## src/rtl/cpu_types_pkg.sv

```systemverilog
// Shared CPU datapath types: word width, RAM handshake status and arbiter states.
package cpu_types_pkg;

    typedef logic [31:0] word_t;

    typedef enum logic [1:0] {
        FREE   = 2'd0,
        BUSY   = 2'd1,
        ACCESS = 2'd2,
        ERROR  = 2'd3
    } ramstate_t;

    typedef enum logic [1:0] {
        IDLE   = 2'd0,
        DGRANT = 2'd1,
        IGRANT = 2'd2
    } arb_state_t;

    localparam int unsigned STARVE_W = 4;

endpackage

```

## src/rtl/arb_starve_cnt.sv

```systemverilog
// Counts consecutive data completions while instruction fetch waits; saturates at STARVE_MAX.
module arb_starve_cnt
    import cpu_types_pkg::*;
#(
    parameter int unsigned STARVE_MAX = 4
) (
    input  logic CLK,
    input  logic nRST,
    input  logic inc,
    input  logic clr,
    output logic sat
);

    localparam logic [STARVE_W-1:0] CNT_MAX = STARVE_W'(STARVE_MAX);

    logic [STARVE_W-1:0] cnt_q, cnt_d;

    always_comb begin
        cnt_d = cnt_q;
        if (clr) begin
            cnt_d = '0;
        end else if (inc && (cnt_q < CNT_MAX)) begin
            cnt_d = cnt_q + 1'b1;
        end
    end

    always_ff @(posedge CLK or negedge nRST) begin
        if (!nRST) begin
            cnt_q <= '0;
        end else begin
            cnt_q <= cnt_d;
        end
    end

    // With STARVE_MAX = 0 this is permanently set, so fetch wins every tie.
    assign sat = (cnt_q >= CNT_MAX);

endmodule

```

## src/rtl/memory_arbiter.sv

```systemverilog
// Shares the unified RAM port between instruction fetch and data load/store,
// data first, with a bounded run of data grants before fetch is forced in.
//
// state  | meaning
// IDLE   | no grant; RAM enables low, arbitration decided at the next edge
// DGRANT | data requester owns the RAM port until ACCESS or abort
// IGRANT | instruction fetch owns the RAM port until ACCESS or abort
module memory_arbiter
    import cpu_types_pkg::*;
#(
    parameter int unsigned STARVE_MAX = 4
) (
    input  logic      CLK,
    input  logic      nRST,
    input  logic      iREN,
    input  word_t     iaddr,
    input  logic      dREN,
    input  logic      dWEN,
    input  word_t     daddr,
    input  word_t     dstore,
    input  word_t     ramload,
    input  ramstate_t ramstate,
    output logic      iwait,
    output logic      dwait,
    output word_t     iload,
    output word_t     dload,
    output word_t     ramaddr,
    output word_t     ramstore,
    output logic      ramREN,
    output logic      ramWEN,
    output logic      ramerr
);

    arb_state_t state_q, state_d;
    logic       ramerr_q, ramerr_d;
    logic       cnt_inc, cnt_clr, starve_sat;
    logic       d_req, ram_done;

    assign d_req    = dREN | dWEN;
    assign ram_done = (ramstate == ACCESS);

    arb_starve_cnt #(
        .STARVE_MAX(STARVE_MAX)
    ) u_starve (
        .CLK (CLK),
        .nRST(nRST),
        .inc (cnt_inc),
        .clr (cnt_clr),
        .sat (starve_sat)
    );

    always_comb begin
        state_d  = state_q;
        ramerr_d = ramerr_q | ((state_q != IDLE) && (ramstate == ERROR));
        cnt_inc  = 1'b0;
        cnt_clr  = 1'b0;
        case (state_q)
            IDLE: begin
                if (d_req && !(iREN && starve_sat)) begin
                    state_d = DGRANT;
                end else if (iREN) begin
                    state_d = IGRANT;
                end
            end
            DGRANT: begin
                if (ram_done) begin
                    state_d = IDLE;
                    cnt_inc = iREN;
                    cnt_clr = ~iREN;
                end else if (!d_req) begin
                    state_d = IDLE;
                end
            end
            IGRANT: begin
                if (ram_done) begin
                    state_d = IDLE;
                    cnt_clr = 1'b1;
                end else if (!iREN) begin
                    state_d = IDLE;
                end
            end
            default: state_d = IDLE;
        endcase
    end

    always_ff @(posedge CLK or negedge nRST) begin
        if (!nRST) begin
            state_q  <= IDLE;
            ramerr_q <= 1'b0;
        end else begin
            state_q  <= state_d;
            ramerr_q <= ramerr_d;
        end
    end

    // Enables follow the live request so an abort drops them in the same cycle.
    always_comb begin
        ramaddr  = '0;
        ramstore = '0;
        ramREN   = 1'b0;
        ramWEN   = 1'b0;
        iwait    = iREN;
        dwait    = d_req;
        case (state_q)
            DGRANT: begin
                ramaddr  = daddr;
                ramstore = dstore;
                ramWEN   = dWEN;
                ramREN   = dREN & ~dWEN;
                dwait    = ~ram_done;
            end
            IGRANT: begin
                ramaddr  = iaddr;
                ramREN   = iREN;
                iwait    = ~ram_done;
            end
            default: ;
        endcase
    end

    assign iload  = ramload;
    assign dload  = ramload;
    assign ramerr = ramerr_q;

endmodule

```

## config.mk

```make
export PLATFORM = asap7
export DESIGN_NAME = memory_arbiter
export DESIGN_NICKNAME = d
export VERILOG_FILES = /design/src/rtl/cpu_types_pkg.sv /design/src/rtl/arb_starve_cnt.sv /design/src/rtl/memory_arbiter.sv
export SDC_FILE = /design/constraint.sdc
export NUM_CORES = 1
export LEC_CHECK = 0
export ABC_AREA = 1
export BUFFER_PORTS_ARGS = -buffer_cell BUFx4_ASAP7_75t_R
export CAP_MARGIN = 10
export CORE_ASPECT_RATIO = 0.7
export CORE_UTILIZATION = 31
export CORNER = TC
export DETAILED_ROUTE_END_ITERATION = 7
export PLACE_DENSITY_LB_ADDON = 0.05
export SYNTH_ARGS = -nofsm -noshare
export SYNTH_HDL_FRONTEND = slang
export SYNTH_SLANG_ARGS = --single-unit
```

## constraint.sdc

```tcl
# times in ps, capacitances in fF
create_clock -name CLK -period 280 [get_ports CLK]
set_input_delay 14 -clock CLK [delete_from_list [all_inputs] [get_ports CLK]]
set_output_delay 14 -clock CLK [all_outputs]
set_load 5 [all_outputs]
```

## asap7_excerpts/config.mk

```make
# From asap7/config.mk (excerpt)
# The design's config.mk overrides what is set with ?=.
export DONT_USE_CELLS          = *x1p*_ASAP7* *xp*_ASAP7*
export DONT_USE_CELLS          += SDF* ICG*
export IO_PLACER_H             ?= M4
export IO_PLACER_V             ?= M5
export PLACE_DENSITY ?= 0.60
export MIN_ROUTING_LAYER       ?= M2
export MIN_CLK_ROUTING_LAYER   ?= M4
export MAX_ROUTING_LAYER       ?= M7
```

## asap7_excerpts/tech.lef

```lef
# From asap7/lef/asap7_tech_1x_201209.lef (excerpt)
LAYER M1
  TYPE ROUTING ;
  DIRECTION VERTICAL ;
  PITCH 0.036 ;
  WIDTH 0.018 ;
END M1
LAYER M2
  TYPE ROUTING ;
  DIRECTION HORIZONTAL ;
  WIDTH 0.018 ;
  PITCH 0.045 0.036 ;
END M2
LAYER M3
  TYPE ROUTING ;
  DIRECTION VERTICAL ;
  PITCH 0.036 ;
  WIDTH 0.018 ;
END M3
LAYER M4
  TYPE ROUTING ;
  DIRECTION HORIZONTAL ;
  PITCH 0.048 ;
  WIDTH 0.024 ;
END M4
LAYER M5
  TYPE ROUTING ;
  DIRECTION VERTICAL ;
  PITCH 0.048 ;
  WIDTH 0.024 ;
END M5
LAYER M6
  TYPE ROUTING ;
  DIRECTION HORIZONTAL ;
  PITCH 0.064 ;
  WIDTH 0.032 ;
END M6
LAYER M7
  TYPE ROUTING ;
  DIRECTION VERTICAL ;
  PITCH 0.064 ;
  WIDTH 0.032 ;
  TYPE ROUTING ;
  DIRECTION VERTICAL ;
END M7
# From asap7/lef/asap7sc7p5t_28_R_1x_220121a.lef (excerpt)
SITE asap7sc7p5t
  CLASS CORE ;
  SIZE 0.054 BY 0.270 ;
END asap7sc7p5t
```

## asap7_excerpts/setRC.tcl

```tcl
# From asap7/setRC.tcl (excerpt)
# Resistance in kohm and capacitance in fF, per um of wire. Final timing uses extracted values instead.
set_layer_rc -layer M2 -resistance 4.62311E-02 -capacitance 1.84542E-01
set_layer_rc -layer M3 -resistance 3.63251E-02 -capacitance 1.53955E-01
set_layer_rc -layer M4 -resistance 2.03083E-02 -capacitance 1.89434E-01
set_layer_rc -layer M5 -resistance 1.93005E-02 -capacitance 1.71593E-01
set_layer_rc -layer M6 -resistance 1.18619E-02 -capacitance 1.76146E-01
set_layer_rc -layer M7 -resistance 1.25311E-02 -capacitance 1.47030E-01
set_wire_rc -signal -resistance 3.23151E-02 -capacitance 1.73323E-01
set_wire_rc -clock -resistance 5.13971E-02 -capacitance 1.44549E-01
```

## asap7_excerpts/cells.lib

```liberty
/* An excerpt, not the whole library; the values are those that the flow read. Cells: for some kinds
   of gate, the type with the most total area after synthesis (run 1). Some cells of the worst setup
   path after layout (run 1) are included. Delay tables are given for some arcs of that path. Where
   several tables fit an arc's edges, the slowest sets its delay; tables that set no delay on this
   path are left out. Units and nominal conditions, the same in each file, are given once.
   Everything else is left out. */
/* asap7/lib/NLDM/asap7sc7p5t_AO_RVT_TT_nldm_211120.lib.gz */
library (asap7sc7p5t_AO_RVT_TT_nldm_211120) {
  delay_model : table_lookup;
  capacitive_load_unit (1,ff);
  leakage_power_unit : "1pW";
  time_unit : "1ps";
  voltage_unit : "1V";
  input_threshold_pct_fall : 50;
  input_threshold_pct_rise : 50;
  nom_temperature : 25;
  nom_voltage : 0.7;
  output_threshold_pct_fall : 50;
  output_threshold_pct_rise : 50;
  slew_lower_threshold_pct_fall : 10;
  slew_lower_threshold_pct_rise : 10;
  slew_upper_threshold_pct_fall : 90;
  slew_upper_threshold_pct_rise : 90;
  operating_conditions (PVT_0P7V_25C) {
    process : 1;
    temperature : 25;
    voltage : 0.7;
  }
  lu_table_template (delay_template_7x7_x1) {
    variable_1 : input_net_transition;
    variable_2 : total_output_net_capacitance;
  }
  cell (AO22x2_ASAP7_75t_R) {
    area : 0.1458;
    leakage_power () {
      value : 189.949;
    }
    pin (Y) {
      direction : output;
      function : "(A1 * A2) + (B1 * B2)";
      timing () {
        related_pin : "A1";
        timing_sense : positive_unate;
        timing_type : combinational;
        when : "(A2 * !B1 * B2)";
        cell_fall (delay_template_7x7_x1) {
          index_1 ("5, 10, 20, 40, 80, 160, 320");
          index_2 ("1.44, 2.88, 5.76, 11.52, 23.04, 46.08, 92.16");
          values ( \
            "26.5703, 30.0881, 35.8834, 46.0409, 65.1387, 102.728, 177.648", \
            "27.9853, 31.5082, 37.3112, 47.4634, 66.5698, 104.153, 179.072", \
            "30.6769, 34.2054, 40.0066, 50.1638, 69.2614, 106.858, 181.779", \
            "35.7302, 39.2431, 45.1521, 55.2288, 74.3317, 111.921, 186.846", \
            "43.5809, 47.2932, 53.2877, 63.6268, 82.797, 120.409, 195.311", \
            "54.7479, 58.7668, 65.0706, 75.6488, 94.9708, 132.743, 207.559", \
            "70.9055, 75.3781, 82.1717, 93.1666, 112.633, 150.372, 225.358" \
          );
        }
      }
    }
    pin (A1) {
      direction : input;
      capacitance : 0.510194;
    }
    pin (A2) {
      direction : input;
      capacitance : 0.558678;
    }
    pin (B1) {
      direction : input;
      capacitance : 0.546109;
    }
    pin (B2) {
      direction : input;
      capacitance : 0.584891;
    }
  }
}
/* asap7/lib/NLDM/asap7sc7p5t_INVBUF_RVT_TT_nldm_220122.lib.gz */
library (asap7sc7p5t_INVBUF_RVT_TT_nldm_211120) {
  cell (BUFx2_ASAP7_75t_R) {
    area : 0.0729;
    leakage_power () {
      value : 136.426;
    }
    pin (Y) {
      direction : output;
      function : "A";
    }
    pin (A) {
      direction : input;
      capacitance : 0.534279;
    }
  }
}
/* asap7/lib/NLDM/asap7sc7p5t_SEQ_RVT_TT_nldm_220123.lib */
library (asap7sc7p5t_SEQ_RVT_TT_nldm_220123) {
  lu_table_template (delay_template_7x7) {
    variable_1 : input_net_transition;
    variable_2 : total_output_net_capacitance;
  }
  cell (DFFASRHQNx1_ASAP7_75t_R) {
    area : 0.37908;
    pin (QN) {
      direction : output;
      function : "IQN";
      timing () {
        related_pin : "CLK";
        timing_sense : non_unate;
        timing_type : rising_edge;
        cell_fall (delay_template_7x7) {
          index_1 ("5, 10, 20, 40, 80, 160, 320");
          index_2 ("0.72, 1.44, 2.88, 5.76, 11.52, 23.04, 46.08");
          values ( \
            "52.3163, 58.133, 67.2161, 80.6453, 102.26, 141.037, 216.121", \
            "54.0278, 59.8579, 68.9454, 82.3745, 103.994, 142.767, 217.848", \
            "57.3852, 63.2169, 72.3062, 85.7377, 107.359, 146.133, 221.215", \
            "63.0432, 68.8819, 77.9739, 91.4094, 113.046, 151.79, 226.828", \
            "71.2421, 77.1001, 86.1947, 99.6339, 121.274, 160.028, 235.072", \
            "82.509, 88.3227, 97.4044, 110.844, 132.466, 171.227, 246.26", \
            "97.6352, 103.419, 112.47, 125.896, 147.549, 186.348, 261.403" \
          );
        }
      }
    }
    pin (CLK) {
      direction : input;
      capacitance : 0.462899;
    }
    pin (D) {
      direction : input;
      capacitance : 0.561679;
    }
    pin (RESETN) {
      direction : input;
      capacitance : 0.73979;
    }
    pin (SETN) {
      direction : input;
      capacitance : 1.07945;
    }
    ff (IQN,IQNN) {
      clear : "!SETN";
      clocked_on : "CLK";
      next_state : "!D";
      preset : "!RESETN";
    }
  }
}
/* asap7/lib/NLDM/asap7sc7p5t_SIMPLE_RVT_TT_nldm_211120.lib.gz */
library (asap7sc7p5t_SIMPLE_RVT_TT_nldm_211120) {
  lu_table_template (delay_template_7x7_x1) {
    variable_1 : input_net_transition;
    variable_2 : total_output_net_capacitance;
  }
  cell (AND3x1_ASAP7_75t_R) {
    area : 0.08748;
    leakage_power () {
      value : 100.76;
    }
    pin (Y) {
      direction : output;
      function : "(A * B * C)";
    }
    pin (A) {
      direction : input;
      capacitance : 0.589755;
    }
    pin (B) {
      direction : input;
      capacitance : 0.553015;
    }
    pin (C) {
      direction : input;
      capacitance : 0.55229;
    }
  }
  cell (NOR2x1_ASAP7_75t_R) {
    area : 0.08748;
    pin (Y) {
      direction : output;
      function : "(!A * !B)";
      timing () {
        related_pin : "B";
        timing_sense : negative_unate;
        timing_type : combinational;
        cell_fall (delay_template_7x7_x1) {
          index_1 ("5, 10, 20, 40, 80, 160, 320");
          index_2 ("0.72, 1.44, 2.88, 5.76, 11.52, 23.04, 46.08");
          values ( \
            "7.43746, 9.9339, 14.7059, 24.0768, 42.7838, 80.1094, 154.764", \
            "9.06089, 11.5417, 16.4448, 25.7787, 44.5342, 81.8424, 156.466", \
            "11.6821, 14.8341, 19.867, 29.299, 48.0189, 85.2409, 159.968", \
            "15.2783, 19.5744, 26.2043, 36.3938, 55.0684, 92.5107, 166.811", \
            "20.1884, 25.9605, 35.1044, 48.7026, 69.7167, 107.044, 181.205", \
            "26.9752, 34.8514, 47.2917, 66.0905, 94.0984, 135.964, 210.14", \
            "36.3657, 47.0843, 63.6853, 89.4632, 127.108, 184.665, 268.804" \
          );
        }
      }
    }
    pin (A) {
      direction : input;
      capacitance : 1.00136;
    }
    pin (B) {
      direction : input;
      capacitance : 1.01718;
    }
  }
}
```

* Cells and area after synthesis (run 1), for the excerpt's cell types
Instances and area:
- BUFx2 | count 76, total area 5.540 um^2
- AO22x2 | count 30, total area 4.374 um^2
- AND3x1 | count 32, total area 2.799 um^2
- DFFASRHQNx1 | count 7, total area 2.654 um^2
- NOR2x1 | count 14, total area 1.225 um^2
- other types (17) | count 49, total area 4.593 um^2
- all cells | count 208, total area 21.185 um^2

* Cell delays on the worst setup path of the routed design (run 1)
With extracted wires. A load is pins plus wire; the timer also models wire resistance, so a delay can differ from the table's value at that load.
Start of the path: path type register -> output, launch clock arrival 37.6 ps
Arcs:
- DFFASRHQNx1 | arc CLK->QN, edge in and out rise->fall, wire delay to the input 0.0 ps, input transition 15.7 ps, output load 3.59 fF, arc delay 74.1 ps
- INVx5 | arc A->Y, edge in and out fall->rise, wire delay to the input 0.1 ps, input transition 43.6 ps, output load 7.49 fF, arc delay 20.9 ps
- NOR2x1 | arc B->Y, edge in and out rise->fall, wire delay to the input 0.4 ps, input transition 25.1 ps, output load 1.36 fF, arc delay 15.6 ps
- BUFx6f | arc A->Y, edge in and out fall->fall, wire delay to the input 0.1 ps, input transition 23.8 ps, output load 24.03 fF, arc delay 31.6 ps
- AO22x2 | arc A1->Y, edge in and out fall->fall, wire delay to the input 8.6 ps, input transition 44.2 ps, output load 0.61 fF, arc delay 34.5 ps
- BUFx4 | arc A->Y, edge in and out fall->fall, wire delay to the input 0.0 ps, input transition 9.1 ps, output load 5.95 fF, arc delay 30.8 ps
At the end point: data arrival time 255.9 ps, data required time 266.0 ps, slack 10.1 ps

==> results of run 1 <==
layout make-up:
| type | count | area (sq um) | share of cell area (%) |
|---|---|---|---|
| Inverter | 15 | 0.773 | 2.14 |
| Clock buffer | 4 | 0.292 | 0.806 |
| Tie cell | 7 | 0.306 | 0.846 |
| Sequential cell | 7 | 2.65 | 7.33 |
| Multi-Input combinational cell | 108 | 12.0 | 33.2 |
| Timing Repair Buffer | 184 | 18.7 | 51.6 |
| Tap cell | 50 | 1.46 | 4.03 |
worst reg2reg max path: stages, from the launching register on:
cell	delay, ps
DFFASRHQNx1	74
INVx5	21
NOR2x1	16
BUFx6f	32
OAI21x1	37
INVx2	17
AOI21x1	14
worst max path at each step:
| stage | start | endpoint | slack, ps | cells past startpoint |
|---|---|---|---|---|
| floorplan | state_q[0]$_DFFE_PN0P_ | ramaddr[0] | 55 | 4 |
| CTS | state_q[0]$_DFFE_PN0P_ | ramREN | 0.04 | 5 |
| global route | state_q[1]$_DFFE_PN0P_ | ramaddr[18] | 2 | 5 |
| detailed placement | state_q[0]$_DFFE_PN0P_ | u_starve.cnt_q[2]$_DFFE_PN0P_ | 25 | 6 |
| global placement | state_q[0]$_DFFE_PN0P_ | u_starve.cnt_q[2]$_DFFE_PN0P_ | 27 | 6 |
| finish | state_q[0]$_DFFE_PN0P_ | ramaddr[17] | 10 | 5 |
layer usage:
layer	GRT usage [%]	up-vias	wire length (um)
M1	-	872	-
M2	15.8	1027	229
M3	14.7	206	302
M4	3.58	212	98
M5	5.88	18	123
M6	0.637	0	4
M7	0	-	0
registers in the layout, indices dropped and copies added, names as in the netlist:
name and count:
ramerr 1, state_q 2, u_starve.cnt_q 4
per-stage QoR:
| stage | cells | cell area (sq um) | power (W) | utilization (%) | worst slack, ps |
|---|---|---|---|---|---|
| after global placement | 363 | 35.2 | 0.000815 | 53.1 | 26.9 |
| after global routing | 375 | 36.2 | 0.000879 | 54.5 | 2.21 |
| after CTS | 370 | 35.8 | 0.000842 | 53.9 | 0.0421 |
| final | 375 | 36.2 | 0.000852 | 54.5 | 10.1 |
| after floorplan | 214 | 21.4 | 0.000589 | - | 55.3 |
| after detailed placement | 363 | 35.2 | 0.000812 | 53.1 | 24.7 |
layout by cell type, fill, tap and decap left out:
cell,n
INVx2,2
OAI21x1,7
BUFx4,171
NAND3x1,2
AND2x2,1
BUFx3,9
AO22x2,30
NOR2x1,14
BUFx6f,2
AO21x1,2
NOR2x2,1
INVx1,11
INVx3,1
AO32x1,1
BUFx2,6
NOR3x1,1
AO22x1,2
AOI21x1,4
INVx5,1
DFFASRHQNx1,7
NAND2x1,9
AND3x1,32
NAND2x2,2
TIEHIx1,7
report_power, final:
part	leakage, nW	switching, W	total (W)	internal (W)
Combinational	35.4	0.000420	0.000773	0.000352
Sequential	1.14	0.0000125	0.0000534	0.0000409
Clock	0.273	0.0000114	0.0000257	0.0000144
cell families after synthesis:
group                  Yosys count
AO/OA/AOI/OAI                   46
buffers and inverters           92
flip-flops                       7
other                            1
AND/OR/NAND/NOR                 62
repair_timing:
item | in CTS | in global routing
endpoints found under the hold margin | 7 | 0
pin swaps | 0 | 0
hold buffers | 2 | 0
setup buffers | 1 | 5
setup endpoints to repair | 34 | 34
==> metrics.txt, run 1 <==
status=finished, final reports clean; fillers=369; Mapped Area=21.2 sq um; Clock Tree Buf Depth=2; worst clock skew=2.00 ps; vias per cell=6.23; # port buffers=171; R2R depth=6; initial DRC count=38; Ports=268; # Max-Cap Violations=0; largest net degree at the start of global routing=37; setup TNS=0 ps; vias=about 2,300; reg2reg start=state_q[0]$_DFFE_PN0P_; ANT nets after route=0; most frequent cell after synthesis=BUFx2; H-Tree Depth=1; slowest CP cell=DFFASRHQNx1; clk sinks=7; Peak VDD IR=6350 uV; worst hold path class=in -> reg; Least-Margin Pin Slew=about 55 ps; # setup viols final=0; Resized Gates After CTS=0; vias in the first global route=between 2,000 and 2,500; Post-synth top cells=BUFx2, AND3x1, AO22x2, NOR2x1, INVx1; CTS clk-pin slew, worst paths=between 15 and 20 ps; Die Area=106 sq um; Yosys top cell area share=26.2%; post-synthesis adder-cell area fraction=0%; fin. max-slew vios=0; Compound-Gate Fraction of Synth Area=just under 30%; Worst Path Max Fanout=36; fraction of layout cells with a size suffix above 1=69.5%; Post-DP HPWL=641 um; post-synth cell types=22; WHS Path Cells=3; DRT Wirelength=759 um; wire per inst=2.02 um; Hold Path End=ramerr$_DFF_PN0_; RR Endpoint=u_starve.cnt_q[2]$_DFFE_PN0P_; Synth area leaders=BUFx2, AO22x2, AND3x1; FF-to-FF setup slack=51 ps; # diodes=0; synthesis-stage register bit count=7; Num CTS Buffers=3; cell area power density=between 20,000 and 25,000 mW/mm^2; RSZ-0062 raised after global routing=no; top cell type by total area after synthesis=BUFx2; Placeable Area=roughly 66 sq um; ys async rst share=100%; WS Path Type=reg -> out; Overall Global Routing Usage=8.16%; Slew Limit Headroom=82.9%; Root Buffer=BUFx2; leakage=36.8 nW; Mapped Cells=208; sequential area share after synthesis=about 13%; 1st-pass router iterations=2; crit-path max cell delay=74 ps; crit-path cells=INVx5, NOR2x1, BUFx6f, AO22x2, BUFx4; Yosys Warn Count=1; min Tclk post-route=270 ps; Most used DFF post-synth=DFFASRHQNx1; Worst EP required=266 ps; Crit path buffers/inverters=3; DRC Markers=0; worst hold margin=6.66 ps; grt total ovfl=0; final RePlAce weighted congestion=0.558; Worst EP arrival=256 ps; final hold vios=0; critical path launch point type=register; Clk Latency, worst-skew pair=38 ps; Area growth syn-to-layout=70.8%; Nets=461; fmax=3710 MHz; row count=25; CTS tree=built; post-synthesis area per instance=0.102 sq um; first-pass GRT wire length=between 1 and 1.5 mm; Simple-Gate Fraction of Synth Area=27.5%; Final Cycle Share=approximately 96%; die height=8.92 um; Starting Density=a little under a third; xor/xnor cell area share of the yosys netlist=0%; CP top delay family=buffers and inverters; die width=11.9 um; Crit. End Element=output port; min-delay src=ramstate[1]; largest family of logic cells by synthesized area=buffers and inverters
(Power assumes the default switching activity.)
==> run 2, diff against run 1 <==
CORE_UTILIZATION = 28   (was 31)
clock period = 240 ps   (was 280 ps; I/O delays follow)
==> run 2 against run 1 <==
Against the previous run: clock-buffer cell count unchanged; the flow now finishes with violations (negative setup slack); critical path depth up 1; wire length increased by 9.9%; combinational power grew 41%; worst hold slack worse by 2.1 ps; utilization up 0.40 points; die area increased by 8.6%.
==> metrics.txt, run 2 (synthesized netlist as in run 1, its figures left out) <==
status=finished with violations; failing checks=negative setup slack; grt total ovfl=0; reg2reg start=state_q[0]$_DFFE_PN0P_; die width=12.4 um; cell area power density=between 20,000 and 30,000 mW/mm^2; vias per cell=around 6.2; fin. max-slew vios=0; # port buffers=between 150 and 200; Worst EP required=228 ps; commonest non-fill, non-tap cell in the layout=BUFx4; row count=26; final RePlAce weighted congestion=~0.55; FF-to-FF setup slack=-4 ps; Overall Global Routing Usage=8.00%; initial DRC count=16; CP endpoint=ramaddr[15]; wire length on M2=approximately 280 um; Slew Limit Headroom=82.4%; Clk Latency, worst-skew pair=38 ps; clk sinks=7; RSZ-0062 raised after global routing=yes; Largest register FFs=4; min Tclk post-route=between 200 and 250 ps; # setup viols final=33; CTS clk-pin slew, worst paths=around 16 ps; # Max-Cap Violations=0; Crit path buffers/inverters=4; DRT Wirelength=834 um; commonest non-fill, non-tap cells in the layout=BUFx4, BUFx6f, AND3x1, AO22x2; Num CTS Buffers=3; Tot Pwr=0.00118 W; final hold vios=0; dpl cells=367; Crit. End Element=output port; vias=2,426; Final Non-Filler Cells=392; Most common cell on crit path=BUFx6f; Least-Margin Pin Slew=56.4 ps; WS Path Type=reg -> out; crit-path cells=BUFx6f, INVx6, NOR2x2, BUFx3, AO22x2, BUFx6f; critical path launch point type=register; largest net degree at the start of global routing=35; vias in the first global route=2,305; slowest CP cell=DFFASRHQNx1; Ports=around 270; Post-DP HPWL=661 um; worst hold margin=4.60 ps; Worst EP arrival=about 240 ps; wire per inst=approximately 2.1 um; Top reg by flops=u_starve.cnt_q; Worst Path Max Fanout=9; Final Cycle Share=104%; fmax=between 4000 and 5000 MHz; CTS tree=built; Starting Density=29.1%; fillers=412; # diodes=0; Nets=476; Setup WS post-layout=-8.44 ps; first-pass GRT wire length=1.19 mm; CP top delay family=buffers and inverters; R2R depth=8; worst clock skew=2.23 ps; ANT nets after route=0; Root Buffer=BUFx2; WL M3=350 um; Clock Tree Buf Depth=2; die height=9.28 um; CP startpoint=state_q[0]$_DFFE_PN0P_; Placeable Area=72.8 sq um; M4 WL=between 70 and 80 um; DP Worst Slack=-2.63 ps; H-Tree Depth=1; 1st-pass router iterations=2; Area growth syn-to-layout=88.8%; CP Depth=6; RR Endpoint=u_starve.cnt_q[1]$_DFFE_PN0P_; fraction of layout cells with a size suffix above 1=71.8%; crit-path max cell delay=60 ps; leakage=approximately 45 nW; Die Area=~110 sq um; DRC Markers=0; Peak VDD IR=10,300 uV; worst hold path class=in -> reg
run 2: report_power, final:
part | internal (W) | switching, W
logic | 0.000546 | 0.000546
clock network | 0.0000168 | 0.0000133
registers | 0.0000477 | 0.00000940
run 2: worst min path at each step:
| stage | to | slack (ps) | start | cells past startpoint |
|---|---|---|---|---|
| 6_report | ramerr$_DFF_PN0_ | 5 | ramstate[1] | 3 |
| 5_1_grt | ramerr$_DFF_PN0_ | 5 | ramstate[1] | 3 |
| 4_1_cts | ramerr$_DFF_PN0_ | 5 | ramstate[1] | 3 |
| 3_5_place_dp | u_starve.cnt_q[3]$_DFFE_PN0P_ | 13 | nRST | 1 |
| 3_3_place_gp | ramerr$_DFF_PN0_ | 13 | nRST | 1 |
| 2_1_floorplan | ramerr$_DFF_PN0_ | -9 | nRST | 0 |
run 2: layout make-up:
type	instances	area, sq um	share of cell area (%)
clock buffer	4	0.292	0.729
inverter	15	0.802	2.01
multi-input combinational	108	12.2	30.5
sequential	7	2.65	6.64
tap	52	1.52	3.79
tie	7	0.306	0.766
timing repair buffer	199	22.2	55.6
run 2: per-layer routing:
| layer | share of wire, % | vias to the layer above | track usage [%] |
|---|---|---|---|
| M1 | - | 902 | - |
| M2 | 34 | 1095 | 15.9 |
| M3 | 42 | 201 | 14.5 |
| M4 | 9.5 | 204 | 2.40 |
| M5 | 14 | 24 | 6.26 |
| M6 | 0.60 | 0 | 0.688 |
| M7 | 0 | - | 0 |
run 2: worst register-to-register path, delay by kind of cell (launching register included):
family,cells,stage delay [ps]
compound gates,2,44
buf+inv,4,91
flops,1,60
simple gates,2,31
run 2: timing repair:
item / in CTS / in global routing
pin swaps: 1 / 5
hold buffers: 2 / 0
setup buffers: 10 / 2
cloned: 4 / 3
hold endpoints to repair: 7 / 0
setup endpoints to repair: 70 / 72
resized for setup: 41 / 48
run 2: per-stage QoR:
step | util, % | instance area (sq um) | setup TNS (ps)
floorplan | - | 21.4 | 0
global placement | 49.0 | 35.6 | 0
detailed placement | 49.0 | 35.6 | -3.93
CTS | 52.8 | 38.4 | -153
global route | 54.9 | 40.0 | -457
finish | 54.9 | 40.0 | -131
